### config.mk
export PLATFORM = asap7
export DESIGN_NAME = mod_n_digit_counter
export DESIGN_NICKNAME = d
export VERILOG_FILES = /design/src/rtl/mod_counter_pkg.sv /design/src/rtl/mod_digit.sv /design/src/rtl/mod_n_digit_counter.sv
export SDC_FILE = /design/constraint.sdc
export NUM_CORES = 1
export LEC_CHECK = 0
export BUFFER_PORTS_ARGS = -buffer_cell BUFx2_ASAP7_75t_R
export CAP_MARGIN = 10
export CORE_ASPECT_RATIO = 2
export CORE_UTILIZATION = 58
export CORNER = TC
export CTS_BUF_LIST = BUFx16f_ASAP7_75t_R
export CTS_CLUSTER_SIZE = 20
export DETAILED_ROUTE_END_ITERATION = 10
export PLACE_DENSITY_LB_ADDON = 0.2
export SYNTH_ARGS = -nofsm -noshare
export SYNTH_HDL_FRONTEND = slang
export SYNTH_HIERARCHICAL = 1
export SYNTH_MINIMUM_KEEP_SIZE = 0
export SYNTH_SLANG_ARGS = --single-unit
export TNS_END_PERCENT = 10
### constraint.sdc
# times in ps, capacitances in fF
create_clock -name clk -period 840 [get_ports clk]
set_input_delay 0 -clock clk [delete_from_list [all_inputs] [get_ports clk]]
set_output_delay 0 -clock clk [all_outputs]
set_load 0.5 [all_outputs]
### src/rtl/mod_counter_pkg.sv
// Shared constants and helpers for the multi-digit modulo-N counter.
package mod_counter_pkg;

  localparam int DIGIT_W    = 4;
  localparam int MAX_DIGITS = 8;

  // Clamp a loaded digit into the legal range 0..modulus-1.
  function automatic logic [DIGIT_W-1:0] digit_sat(input logic [DIGIT_W-1:0] value,
                                                   input int modulus);
    logic [DIGIT_W-1:0] res;
    if (int'(value) >= modulus) begin
      res = DIGIT_W'(modulus - 1);
    end else begin
      res = value;
    end
    return res;
  endfunction

endpackage

### src/rtl/mod_digit.sv
// Single 4-bit modulo-MODULUS digit cell with load, up/down step and range flags.
module mod_digit
  import mod_counter_pkg::*;
#(
  parameter int MODULUS = 10
) (
  input  logic               clk,
  input  logic               reset,
  input  logic               step,
  input  logic               up,
  input  logic               load,
  input  logic [DIGIT_W-1:0] load_digit,
  output logic [DIGIT_W-1:0] digit,
  output logic               at_max,
  output logic               at_zero
);

  localparam logic [DIGIT_W-1:0] MAX_VAL = DIGIT_W'(MODULUS - 1);

  logic [DIGIT_W-1:0] digit_q;
  logic [DIGIT_W-1:0] digit_d;

  assign at_max  = (digit_q == MAX_VAL);
  assign at_zero = (digit_q == {DIGIT_W{1'b0}});
  assign digit   = digit_q;

  always_comb begin
    digit_d = digit_q;
    if (load) begin
      digit_d = digit_sat(load_digit, MODULUS);
    end else if (step) begin
      if (up) begin
        digit_d = at_max ? {DIGIT_W{1'b0}} : digit_q + 4'd1;
      end else begin
        digit_d = at_zero ? MAX_VAL : digit_q - 4'd1;
      end
    end else begin
      digit_d = digit_q;
    end
  end

  always_ff @(posedge clk) begin
    if (reset) begin
      digit_q <= {DIGIT_W{1'b0}};
    end else begin
      digit_q <= digit_d;
    end
  end

endmodule

### src/rtl/mod_n_digit_counter.sv
// Single-clock cascaded modulo-N counter: DIGITS cells of radix MODULUS, with
// terminal count, one-cycle carry pulse on whole-counter wrap and sticky overflow.
module mod_n_digit_counter
  import mod_counter_pkg::*;
#(
  parameter int DIGITS  = 4,
  parameter int MODULUS = 10
) (
  input  logic                      clk,
  input  logic                      reset,
  input  logic                      en,
  input  logic                      up,
  input  logic                      load,
  input  logic [DIGIT_W*DIGITS-1:0] load_val,
  input  logic                      ovf_clr,
  output logic [DIGIT_W*DIGITS-1:0] q,
  output logic                      tc,
  output logic                      carry_out,
  output logic                      ovf
);

  logic [DIGITS-1:0] at_max_s;
  logic [DIGITS-1:0] at_zero_s;
  logic [DIGITS-1:0] step_s;
  logic              wrap_s;
  logic              carry_q, carry_d;
  logic              ovf_q, ovf_d;

  for (genvar k = 0; k < DIGITS; k++) begin : g_digit
    // A digit steps only when every lower digit is at its rollover value.
    localparam logic [DIGITS-1:0] LOWER = DIGITS'((1 << k) - 1);

    assign step_s[k] = en & (up ? ((at_max_s & LOWER) == LOWER)
                                : ((at_zero_s & LOWER) == LOWER));

    mod_digit #(.MODULUS(MODULUS)) u_digit (
      .clk        (clk),
      .reset      (reset),
      .step       (step_s[k]),
      .up         (up),
      .load       (load),
      .load_digit (load_val[DIGIT_W*k +: DIGIT_W]),
      .digit      (q[DIGIT_W*k +: DIGIT_W]),
      .at_max     (at_max_s[k]),
      .at_zero    (at_zero_s[k])
    );
  end

  always_comb begin
    if (up) begin
      tc = &at_max_s;
    end else begin
      tc = &at_zero_s;
    end
  end

  // Load takes priority over counting, so a wrap cannot coincide with a load.
  assign wrap_s = en & tc & ~load;

  always_comb begin
    carry_d = wrap_s;
    ovf_d   = ovf_q;
    if (wrap_s) begin
      ovf_d = 1'b1;
    end else if (ovf_clr) begin
      ovf_d = 1'b0;
    end else begin
      ovf_d = ovf_q;
    end
  end

  always_ff @(posedge clk) begin
    if (reset) begin
      carry_q <= 1'b0;
      ovf_q   <= 1'b0;
    end else begin
      carry_q <= carry_d;
      ovf_q   <= ovf_d;
    end
  end

  assign carry_out = carry_q;
  assign ovf       = ovf_q;

endmodule

==> impl_results.md <==
* Routed WL at 572 µm
* Final setup viols at 0
* Num CTS Buffers at 3
* Clk pin slew, worst setup/hold paths at 10 ps
* Layout cell share with drive strength beyond 1 at 0.550
* Clock period minus worst slack at 353 ps
* Ys Warns at 36
* Synth area leader: DFFHQNx1
* MaxCap Viol Count at 0
* Grt ovf at 0
* Hold Vio Cnt, Final at 0
* Period utilisation layout at 0.420
* IO Pins at 41
* Worst slew pin tran at 162 ps
* Die Wd at 7.11 µm
* Area grow syn2layout at 12.1%
* Post-synth top flop: DFFHQNx1
* DR WL/cell at 1.62 µm
* Sink Count at 18
* Number of global-route vias before repair at 2,298
* Crit path max fanout at 9
* VDD IR max at 0.00205 V
* Hold Crit Class: input port to register
* DP Worst Slack at 483 ps
* Syn Nets at 272
* DR vias at 2,299
* Synthesized flop and latch total at 18
* Worst-Skew Late Latency at 37 ps
* Post-CTS setup buffer count at 0
* Antenna cells at 0
* Root Buffer: BUFx16f
* Fillers at 298
* First DRT Iteration DRCs at 16
* Critical path class: register to register
* Status: completed
* First-pass GRT wire length at 946 µm
* Leak Pwr at 29.5 nW
* Post-route ant nets at 0
* Top-area cell type share of the netlist area at 0.173
* Mapped Area at 30.3 µm²
* Synth top cells by count: 23 x INVx1, 20 x NAND2x1, 20 x OA211x2
* Nature of the critical path startpoint: register
* Cells after Synth at 250
* Slew headroom at 0.494
* Pin count of the biggest net entering global routing at 42
* Fmax at 2830 MHz
* PD cells at 2990 nW/µm²
* Final worst slack at 487 ps
* CTS tree: built
* DP Area at 32.8 µm²
* Worst endpoint data arrival time at 377 ps
* Most common cell in the synthesized netlist: INVx1
* Die area at 86.9 µm²
* Area of the core at 50.7 µm²
* DRC viols at 0
* Initial core utilization at 0.598
* Avg Cell Area, Syn at 0.121 µm²
* Final Max Slew Viols at 0
* Critical Path RT at 864 ps
* Synth top area cells: DFFHQNx1 17%, OA31x2 8.7%, OA211x2 7.7%, AND4x2 6.2%, NAND2x1 5.8%
* DP HPWL at 447 µm
* Row count at 37
* I/O Buffers at 40
* Post-CTS Resized at 0
* Total track usage at 0.0826
* RePlAce Congestion at 0.540
* FFs w/ async S/R, synth at 0
* Layout Nets at 303
* Distinct cell type count after synthesis at 29
* Post-route cell area at 34.0 µm²
* Sequential share of the synthesized area at 0.173
* Htree depth at 1
* Clock skew at 1.95 ps
* Clock buffer depth at 2
* Vias/cell at 6.49
* RSZ-0062 raised after global routing: false
* Drt pass-1 iters at 3
* Setup TNS at 0 ps
* Endpoint class of the critical path: register
* Die height at 12.2 µm
## final timing paths
path / startpoint / end / cells past startpoint / slack [ps]
max: g_digit[0].u_digit/digit[0] / g_digit[3].u_digit/digit[2] / 8 / 487
min: ovf_clr / ovf / 4 / 12
max reg2reg: g_digit[0].u_digit/digit[0] / g_digit[3].u_digit/digit[2] / 8 / 487
min reg2reg: ovf / ovf / 2 / 67
## cell families after synthesis
logic type | after synthesis | synth area share
AO/OA/AOI/OAI | 69 | 0.303
XOR/XNOR | 8 | 0.0423
buffers and inverters | 59 | 0.185
flip-flops | 18 | 0.173
AND/OR/NAND/NOR | 96 | 0.296
## critical path, stage by stage, from the launching register on
cell	delay (ps)
DFFHQNx1	95
AND4x2	58
AND2x2	22
AO21x1	20
AND3x1	41
NOR2x1	27
NAND2x1	19
AND3x1	28
OA31x2	28
## per-layer routing
metal / up-vias / share of wire / wire length (µm) / global-route usage
M5: 0 / 0.054 / 31 / 0.0414
M7: - / 0 / 0 / 0
M1: 949 / - / - / -
M2: 1230 / 0.32 / 185 / 0.142
M3: 95 / 0.56 / 323 / 0.194
M4: 25 / 0.056 / 32 / 0.0164
M6: 0 / 0 / 0 / 0
## through the flow
| stage | utilization | total power [W] | hold WS [ps] | std cells |
|---|---|---|---|---|
| floorplan | - | 0.0000631 | 3.07 | 250 |
| global placement | 0.647 | 0.0000655 | 35.8 | 348 |
| detailed placement | 0.647 | 0.0000656 | 35.2 | 348 |
| CTS | 0.670 | 0.000102 | 11.4 | 354 |
| global route | 0.670 | 0.000104 | 11.6 | 354 |
| finish | 0.670 | 0.000102 | 11.9 | 354 |
## registers in the layout, indices dropped and copies added (netlist names)
name,flops
g_digit.u_digit/digit,16
carry_out,1
ovf,1
## cell type report
| cell class | count | area [µm²] | area share |
|---|---|---|---|
| multi-input combinational | 173 | 19.4 | 0.572 |
| sequential | 18 | 5.25 | 0.154 |
| timing repair buffer | 42 | 3.06 | 0.0901 |
| inverter | 43 | 3.05 | 0.0897 |
| tap | 74 | 2.16 | 0.0635 |
| clock buffer | 3 | 0.962 | 0.0283 |
| clock inverter | 1 | 0.0583 | 0.00172 |
## power by group
| group | total, W | switching, W | internal (W) |
|---|---|---|---|
| Combinational | 0.0000312 | 0.0000135 | 0.0000177 |
| Sequential | 0.0000342 | 0.00000645 | 0.0000277 |
| Clock | 0.0000362 | 0.0000112 | 0.0000250 |
## cell usage in the layout, fill, tap and decap left out
cell	instances
INVx8	8
AND3x1	10
AOI22x1	4
AND5x1	1
AO21x1	7
NAND2x1	20
OR3x1	16
AO221x1	4
AO33x2	4
AND3x2	1
INVx2	5
OA21x2	16
BUFx16f	3
AND2x2	9
INVx3	4
XOR2x2	4
AO21x2	1
BUFx2	42
INVx1	23
NOR2x1	18
XNOR2x2	4
AND4x1	5
DFFHQNx1	18
INVx4	4
OA31x2	12
AND4x2	16
OA211x2	20
AO32x2	1
## repair_timing
item / CTS / global route
hold buffers: 2 / 0
endpoints found under the hold margin: 2 / 0
endpoints found under the setup margin: 0 / 0
Note: power is estimated with default switching activity, not from simulation.
